===== src/rtl/run_sequencer_pkg.sv =====
// Shared types and constants for the benchmark run sequencer.
package run_sequencer_pkg;

  // Run controller states.
  typedef enum logic [2:0] {
    IDLE    = 3'd0,
    RST     = 3'd1,
    RUN     = 3'd2,
    DONE    = 3'd3,
    TIMEOUT = 3'd4
  } run_state_t;

  // Program ROM select encodings for the mux above the cores.
  localparam logic [1:0] PROG_INT2FLOAT = 2'd0;
  localparam logic [1:0] PROG_FLOAT2INT = 2'd1;
  localparam logic [1:0] PROG_FLOATADD  = 2'd2;

  localparam int unsigned DEFAULT_MAX_CYCLES = 20000;

  // Reset-length counter width; covers RST_CYCLES up to 15.
  localparam int unsigned RST_CNT_W = 4;

endpackage


===== src/rtl/run_sequencer_stall_detect.sv =====
// PC stall detector: counts consecutive RUN cycles with an unchanged PC and
// flags the cycle on which the count reaches STALL_LIMIT.
module stall_detect #(
  parameter int unsigned IW          = 8,
  parameter int unsigned STALL_LIMIT = 64
) (
  input  logic          clk,
  input  logic          reset,
  input  logic          en,
  input  logic [IW-1:0] pc,
  output logic          hit_c
);
  localparam int unsigned SW = $clog2(STALL_LIMIT + 1);

  logic [IW-1:0] prev_pc;
  logic [SW-1:0] stall_cnt;
  logic          same_c;

  assign same_c = (pc == prev_pc);

  // Track previous PC; count stalled cycles while enabled, saturating at the limit.
  always_ff @(posedge clk) begin
    if (reset) begin
      prev_pc   <= '0;
      stall_cnt <= '0;
    end else begin
      prev_pc <= pc;
      if (!en || !same_c) begin
        stall_cnt <= '0;
      end else if (stall_cnt != SW'(STALL_LIMIT)) begin
        stall_cnt <= stall_cnt + SW'(1);
      end
    end
  end

  assign hit_c = en && same_c && (stall_cnt == SW'(STALL_LIMIT - 1));

endmodule


===== src/rtl/run_sequencer.sv =====
// Benchmark run sequencer: holds the CPU core in reset, releases it for one
// run, counts RUN cycles, and ends the run on done, timeout or abort.
// Optional: define HANG_DETECT_EN to build PC-stall hang detection.
module run_sequencer
  import run_sequencer_pkg::*;
#(
  parameter int unsigned RST_CYCLES  = 2,
  parameter int unsigned CW          = 16,
  parameter int unsigned MAX_CYCLES  = DEFAULT_MAX_CYCLES,
  parameter int unsigned IW          = 8,
  parameter int unsigned STALL_LIMIT = 64
) (
  input  logic          clk,
  input  logic          reset,
  input  logic          start,
  input  logic          abort,
  input  logic [1:0]    prog_sel,
  input  logic          cpu_done,
  input  logic [IW-1:0] cpu_pc,
  output logic          cpu_reset,
  output logic [1:0]    prog_sel_q,
  output logic          busy,
  output logic          finished,
  output logic          timed_out,
  output logic          hung,
  output logic [CW-1:0] cycle_count
);

  run_state_t           state_q, state_d;
  logic [RST_CNT_W-1:0] rst_cnt_q, rst_cnt_d;
  logic [CW-1:0]        cycle_count_d;
  logic [1:0]           prog_sel_d;
  logic                 cpu_reset_d;
  logic                 hung_d;
  logic                 stall_hit_c;

`ifdef HANG_DETECT_EN
  stall_detect #(
    .IW          (IW),
    .STALL_LIMIT (STALL_LIMIT)
  ) u_stall_detect (
    .clk   (clk),
    .reset (reset),
    .en    (state_q == RUN),
    .pc    (cpu_pc),
    .hit_c (stall_hit_c)
  );
`else
  logic unused_cfg;
  assign unused_cfg  = ^{cpu_pc, 32'(STALL_LIMIT)};
  assign stall_hit_c = 1'b0;
`endif

  // State register and registered outputs.
  always_ff @(posedge clk) begin
    if (reset) begin
      state_q     <= IDLE;
      rst_cnt_q   <= '0;
      cycle_count <= '0;
      prog_sel_q  <= '0;
      cpu_reset   <= 1'b1;
      hung        <= 1'b0;
    end else begin
      state_q     <= state_d;
      rst_cnt_q   <= rst_cnt_d;
      cycle_count <= cycle_count_d;
      prog_sel_q  <= prog_sel_d;
      cpu_reset   <= cpu_reset_d;
      hung        <= hung_d;
    end
  end

  // Next-state and next-output logic; abort beats start, done beats timeout.
  always_comb begin
    state_d       = state_q;
    rst_cnt_d     = rst_cnt_q;
    cycle_count_d = cycle_count;
    prog_sel_d    = prog_sel_q;
    hung_d        = hung;

    unique case (state_q)
      IDLE, DONE, TIMEOUT: begin
        if (start) begin
          prog_sel_d    = prog_sel;
          cycle_count_d = '0;
          hung_d        = 1'b0;
          rst_cnt_d     = RST_CNT_W'(RST_CYCLES - 1);
          state_d       = RST;
        end
      end
      RST: begin
        if (abort) begin
          state_d = IDLE;
        end else if (rst_cnt_q == '0) begin
          state_d = RUN;
        end else begin
          rst_cnt_d = rst_cnt_q - RST_CNT_W'(1);
        end
      end
      RUN: begin
        if (abort) begin
          state_d = IDLE;
        end else if (cpu_done) begin
          state_d = DONE;
        end else begin
          cycle_count_d = cycle_count + CW'(1);
          if ((cycle_count == CW'(MAX_CYCLES - 1)) || stall_hit_c) begin
            state_d = TIMEOUT;
          end
          hung_d = stall_hit_c;
        end
      end
      default: state_d = IDLE;
    endcase

    // Core runs in RUN and stays out of reset in DONE for post-run inspection.
    cpu_reset_d = !((state_d == RUN) || (state_d == DONE));
  end

  assign busy      = (state_q == RST) || (state_q == RUN);
  assign finished  = (state_q == DONE);
  assign timed_out = (state_q == TIMEOUT);

endmodule


===== config.mk =====
export PLATFORM = ihp-sg13g2
export DESIGN_NAME = run_sequencer
export DESIGN_NICKNAME = d
export VERILOG_FILES = /design/src/rtl/run_sequencer_pkg.sv /design/src/rtl/run_sequencer_stall_detect.sv /design/src/rtl/run_sequencer.sv
export SDC_FILE = /design/constraint.sdc
export NUM_CORES = 1
export LEC_CHECK = 0
export BUFFER_PORTS_ARGS = -buffer_cell sg13g2_buf_2
export CAP_MARGIN = 40
export CORE_MARGIN = 20
export CORE_UTILIZATION = 58
export DETAILED_ROUTE_END_ITERATION = 10
export PLACE_DENSITY = 0.95
export SYNTH_ARGS = -nofsm -noshare
export SYNTH_HDL_FRONTEND = slang
export SYNTH_SLANG_ARGS = --single-unit

===== constraint.sdc =====
create_clock -name clk -period 2.25 [get_ports clk]
set_clock_uncertainty 0.15 [all_clocks]
set_input_delay 0.3375 -clock clk [delete_from_list [all_inputs] [get_ports clk]]
set_output_delay 0.3375 -clock clk [all_outputs]
set_load 0.005 [all_outputs]

==> impl_metrics.ini, run 1 <==
[power_and_ir_drop]
pwr-share-clk_pct = 17.7
power_switching_share_pct = 16.14
leakagePower_uw = 0.07407
p_int_uw = 686.5
comb_power_share_pct = 5.7
p_per_area_nw_per_um2 = 268.6
vdd_drop_max_v = 0.001105
p_switching_uw = 132.2
pwr-share-seq_pct = 76.6

[final_layout]
layout-drive-gt1-share_pct = 17.12
fillers = 179
final_nets = 237
utilization_pct = 76.09
diodes = 0
area_growth_pct = 19.15

[drt]
drtPass1Iterations = 4
routed-via-count = 1270
ant_nets = 0
dr.first_iter.drc_count = 125
drt-wirelength-per-cell_um = 21.61
wl_metal4_um = 136
wl_metal3_um = 1912
detail_route.wirelength_um = 4797
drc = 0
via_per_inst = 5.721
wl_metal2_um = 2745

[timing]
finalMaxSlewViolations = 0
grt_setup_unrepaired = no
drv_fanout = 0
fin_crit_ns = 1.575
setup_viol = 0
final.period_utilization_pct = 70.01
fmax_mhz = 634.8
tightestPinTransition_ns = 0.3298
tns_ns = 0
maxSlewHeadroom_pct = 86.85
hold_viol = 0

[yosys]
synth_cell_type_count = 32
yosysTopAreaCell = dfrbpq_1
yosys.area.top_type_share_pct = 49.79
synth-seq-cells = 26
syn_area_um2 = 2558
avgSynthCellArea_um2 = 15.89
synthCells = 161
yosysSeqAreaShare_pct = 49.79
synth.yosys.warnings = 1
synthTopCellsByArea = dfrbpq_1, a21oi_1, o21ai_1

[clock_tree]
hold_buffers = 0
clkLatencyLatePin_ns = 0.21
cts_tree = built
cts-buffers-inserted = 5
cts.sinks = 26
clkTransAtPathRegs_ns = 0.07
cts_max_level = 2
cts_setup_buffers = 0
cts_resized = 0
clk_path_buf_depth = 2
cts-root-buf = buf_2

[global_route]
grt_use_total_pct = 6.146
grt_overflow_total = 0
grt_pass1_vias = 1217
grt_max_degree = 9
antenna_found_initial = 0
grt_pass1_wl_um = 7588

[floorplan]
rows = 16
die_x_um = 106.4
core_um2 = 4006
taps = 0
ios = 38
initial_core_util_pct = 63.86
die-height_um = 106.4
die_area_um2 = 11320

[setup_path]
cp-end-kind = flip-flop
crit_top_cell = buf_1
cp.arrival_ns = 1.51
path_cells = nand3b_1, a21oi_2, buf_1, o21ai_1, buf_1, or3_1, a21oi_1
crit_required_ns = 2.18
cp-start-kind = flip-flop
crit_type = reg2reg
critPathSlowestCell = dfrbpq_1
max_stage_delay_ns = 0.29
worst-path-max-fanout = 8

[placement]
gp_congestion = 0.5088
io_buffers = 28
hpwl_um = 3848

[job]
drv_cap = 0

[status]
status = complete, no violations

[hold_path]
hp-class = in2reg
-- metal layers --
| layer | track usage (%) | part of all wire [%] | vias to the layer above |
|---|---|---|---|
| Metal1 | - | - | 674 |
| Metal2 | 17.69 | 57 | 555 |
| Metal3 | 8.161 | 40 | 39 |
| Metal4 | 0 | 2.8 | 2 |
| Metal5 | 0 | 0.042 | - |
-- worst max-delay path: cells and delay by family (launching register included) --
family | cells | cell delay [ns]
simple gates | 2 | 0.32
buf+inv | 2 | 0.34
flops | 1 | 0.29
compound gates | 3 | 0.35
-- power groups by stage --
stage / Sequential (uW) / Combinational (uW) / Clock [uW]
6_report: 627 / 46.3 / 145
3_5_place_dp: 641 / 44.7 / 0
5_1_grt: 626 / 51.6 / 166
4_1_cts: 627 / 45.0 / 146
2_1_floorplan: 640 / 29.3 / 0
3_3_place_gp: 640 / 42.0 / 0
-- final cells by class --
type | count | area [um^2] | share of cell area, %
flip-flops and latches | 26 | 1274 | 41.79
clock buffers | 5 | 45.36 | 1.488
inverters | 12 | 65.32 | 2.143
clock inverters | 2 | 10.89 | 0.3571
tie cells | 27 | 196.0 | 6.429
multi-input cells | 117 | 1167 | 38.27
repair buffers | 33 | 290.3 | 9.524
-- final timing paths --
check	from	end	slack [ns]	depth (start not counted)
max	state_q[0]	cycle_count[9]	0.67	7
min	reset	rst_cnt_q[2]	0.11	2
max reg2reg	state_q[0]	cycle_count[9]	0.67	7
min reg2reg	rst_cnt_q[3]	rst_cnt_q[3]	0.15	1
-- cell usage after synthesis (all sizes together) --
cell     n
a21o     1
a21oi   21
a221oi   2
a22oi    2
and2     3
and3     1
buf      4
dfrbpq  26
inv     12
nand2   12
nand2b   6
nand3    3
nand3b   3
nand4    3
nor2    13
nor2b    1
nor3     5
nor4     3
o21ai   17
or2      3
or3     11
or4      1
tiehi    1
tielo    1
xnor2    4
xor2     2
-- sequential cells by signal, indices dropped and copies added, names as in the netlist --
name,cells
cpu_reset,1
cycle_count,16
prog_sel_q,2
rst_cnt_q,4
state_q,3
-- logic make-up (layout without fill, tap and decap cells) --
family,count (synthesis),after routing,share of synthesized area (%)
compound gates,43,43,16.17
xor+xnor,6,6,3.404
buf+inv,16,52,4.043
flops,26,26,49.79
other cells,2,27,0.5674
simple gates,68,68,26.03
-- cell usage in the layout (no fill, tap or decap), drive strengths merged --
master	instances
tiehi	26
nand4	3
a221oi	2
dfrbpq	26
or4	1
a21oi	21
nand3b	3
nor3	5
o21ai	17
nor2	13
a21o	1
or2	3
or3	11
and3	1
nand2b	6
buf	38
tielo	1
nor4	3
a22oi	2
nand2	12
inv	14
nand3	3
nor2b	1
xor2	2
and2	3
xnor2	4
-- metrics by stage --
stage | hold slack, ns | cells | power [uW] | setup slack [ns] | cell area (um^2)
after floorplan | 0.1175 | 186 | 669.3 | 0.9854 | 2740
after global placement | 0.1293 | 215 | 682.4 | 0.7570 | 2992
after detailed placement | 0.1328 | 215 | 685.9 | 0.6870 | 2992
after CTS | 0.1040 | 222 | 818.3 | 0.6959 | 3048
after global routing | 0.08818 | 222 | 843.3 | 0.5804 | 3048
final | 0.1111 | 222 | 818.8 | 0.6747 | 3048
(Power assumes the default switching activity.)
==> run 2: changes to the inputs <==
--- a/config.mk
+++ b/config.mk
@@ -8,9 +8,9 @@
 export BUFFER_PORTS_ARGS = -buffer_cell sg13g2_buf_2
 export CAP_MARGIN = 40
 export CORE_MARGIN = 20
-export CORE_UTILIZATION = 58
+export CORE_UTILIZATION = 53
 export DETAILED_ROUTE_END_ITERATION = 10
-export PLACE_DENSITY = 0.95
+export PLACE_DENSITY = 0.88
 export SYNTH_ARGS = -nofsm -noshare
 export SYNTH_HDL_FRONTEND = slang
 export SYNTH_SLANG_ARGS = --single-unit
==> constraint.sdc (replaced) <==
create_clock -name clk -period 1.6 [get_ports clk]
set_clock_uncertainty 0.15 [all_clocks]
set_input_delay 0.24 -clock clk [delete_from_list [all_inputs] [get_ports clk]]
set_output_delay 0.24 -clock clk [all_outputs]
set_load 0.005 [all_outputs]
==> run 2 against run 1 <==
  * Sequential power rose by 41%
  * Count of clock-buffer cells in the layout stayed put
  * Global-route usage down 0.49 points
  * Clock power grew 38%
  * Routed wire length increased by 0.73%
  * Final area rose by 0.95%
  * Worst hold slack got worse by 0.093 ns
  * Combinational power up 42%
  * Final cell count is 1.4% higher
  * Register-to-register slack got worse by 0.51 ns
  * Die area is 5.8% higher
  * First-iteration DRC count fell by 34%
  * Critical endpoint is now cycle_count[15]
  * Largest cell class unchanged
  * Largest power group unchanged
==> impl_metrics.ini, run 2 (synthesis results as in run 1) <==
[floorplan]
die-height_um = 109.5
ios = 38
taps = 0
die_area_um2 = 11980
core_um2 = 4442
die_x_um = 109.5
rows = 17
initial_core_util_pct = 57.60

[final_layout]
diodes = 0
mostFrequentLayoutCell = buf_2
layout_common_cells = buf_2, dfrbpq_1, tiehi, a21oi_1, o21ai_1
design_area_um2 = 3077
fin_cells = 225
fillers = 223
regMostFlops = cycle_count
largest_reg_flops = 16
utilization_pct = 69.28
top_regs = cycle_count (16), rst_cnt_q (4), state_q (3)
area_growth_pct = 20.28
layout-drive-gt1-share_pct = 17.33
final_nets = 240

[setup_path]
ff2ff_setup_slack_ns = 0.16
crit_type = reg2reg
worst-path-max-fanout = 5
worstSetupStartpoint = cycle_count[3]
cp-start-kind = flip-flop
cp-end-kind = flip-flop
r2r_cells = 5
crit_required_ns = 1.53
rr_startpoint = cycle_count[3]
r2r-end = cycle_count[15]
cp.arrival_ns = 1.36

[timing]
setup_viol = 0
fmax_mhz = 696.7
maxSlewHeadroom_pct = 88.50
final.period_utilization_pct = 89.71
drv_fanout = 0
grt_setup_unrepaired = no
fin_crit_ns = 1.435
tightestPinTransition_ns = 0.2883
hold_viol = 0
tns_ns = 0
finalMaxSlewViolations = 0

[global_route]
grt_pass1_wl_um = 7704
antenna_found_initial = 0
grt_pass1_vias = 1257
grt_max_degree = 9
grt_use_total_pct = 5.652
grt_overflow_total = 0

[clock_tree]
cts_setup_buffers = 0
cts_resized = 0
hold_buffers = 0
clkLatencyLatePin_ns = 0.21
cts_tree = built
cts-buffers-inserted = 5
clkTransAtPathRegs_ns = 0.08
clk_path_buf_depth = 2
cts-root-buf = buf_2
cts.sinks = 26
cts_max_level = 2

[drt]
drt-wirelength-per-cell_um = 21.48
dr.first_iter.drc_count = 83
detail_route.wirelength_um = 4832
drc = 0
ant_nets = 0
drtPass1Iterations = 4
routed-via-count = 1289
via_per_inst = 5.729

[placement]
dp.cells = 215
postPlaceCellArea_um2 = 2999
hpwl_um = 3862
io_buffers = 28
gp_congestion = 0.4987

[hold_path]
hold_depth = 2
min_from = reset
min_to = prog_sel_q[0]
hp-class = in2reg

[power_and_ir_drop]
vdd_drop_max_v = 0.004880
p_per_area_nw_per_um2 = 373.1
p_total_uw = 1148
leakagePower_uw = 0.09677

[status]
status = complete, no violations

[job]
drv_cap = 0
## run 2: changes by cell type in the layout (fill, tap and decap cells not counted)
cell and delta:
buf_4 +1, buf_1 +2
## run 2: power breakdown
part           internal (uW)  switching (uW)
combinational           24.1            41.6
sequential               876            6.04
clock                   66.7             133
total                    967             181
## run 2: routing by layer
metal   wire length [um]  track usage [%]  up-vias
Metal5                 0                0        -
Metal4               121                0        0
Metal3              1852            7.654       27
Metal2              2858            16.08      583
Metal1                 -                -      679
## run 2: area by class of cell
type                            count  area [um^2]  area share [%]
Multi-Input combinational cell    117         1167           37.91
Sequential cell                    26         1274           41.39
Clock buffer                        5        45.36           1.474
Timing Repair Buffer               36        319.3           10.38
Inverter                           12        65.32           2.123
Tie cell                           27        196.0           6.368
Clock inverter                      2        10.89          0.3538
## run 2: worst max path at each step
stage | end | slack [ns]
5_1_grt | cycle_count[6] | 0.05
3_5_place_dp | cycle_count[8] | 0.11
4_1_cts | cycle_count[6] | 0.12
2_1_floorplan | cycle_count[15] | 0.39
6_report | cycle_count[15] | 0.16
3_3_place_gp | cycle_count[7] | 0.18
## run 2: worst max-delay path, stage by stage (launching register included)
cell and delay (ns):
dfrbpq_1 0.24, nand4_1 0.25, nor4_1 0.20, o21ai_1 0.19, or3_1 0.19, a21oi_1 0.07
## run 2: per-stage QoR
| step | hold slack [ns] | worst slack, ns |
|---|---|---|
| floorplan | 0.1175 | 0.3875 |
| global placement | 0.1341 | 0.1762 |
| detailed placement | 0.1416 | 0.1134 |
| CTS | 0.01374 | 0.1157 |
| global route | 0.01532 | 0.04802 |
| finish | 0.01840 | 0.1647 |
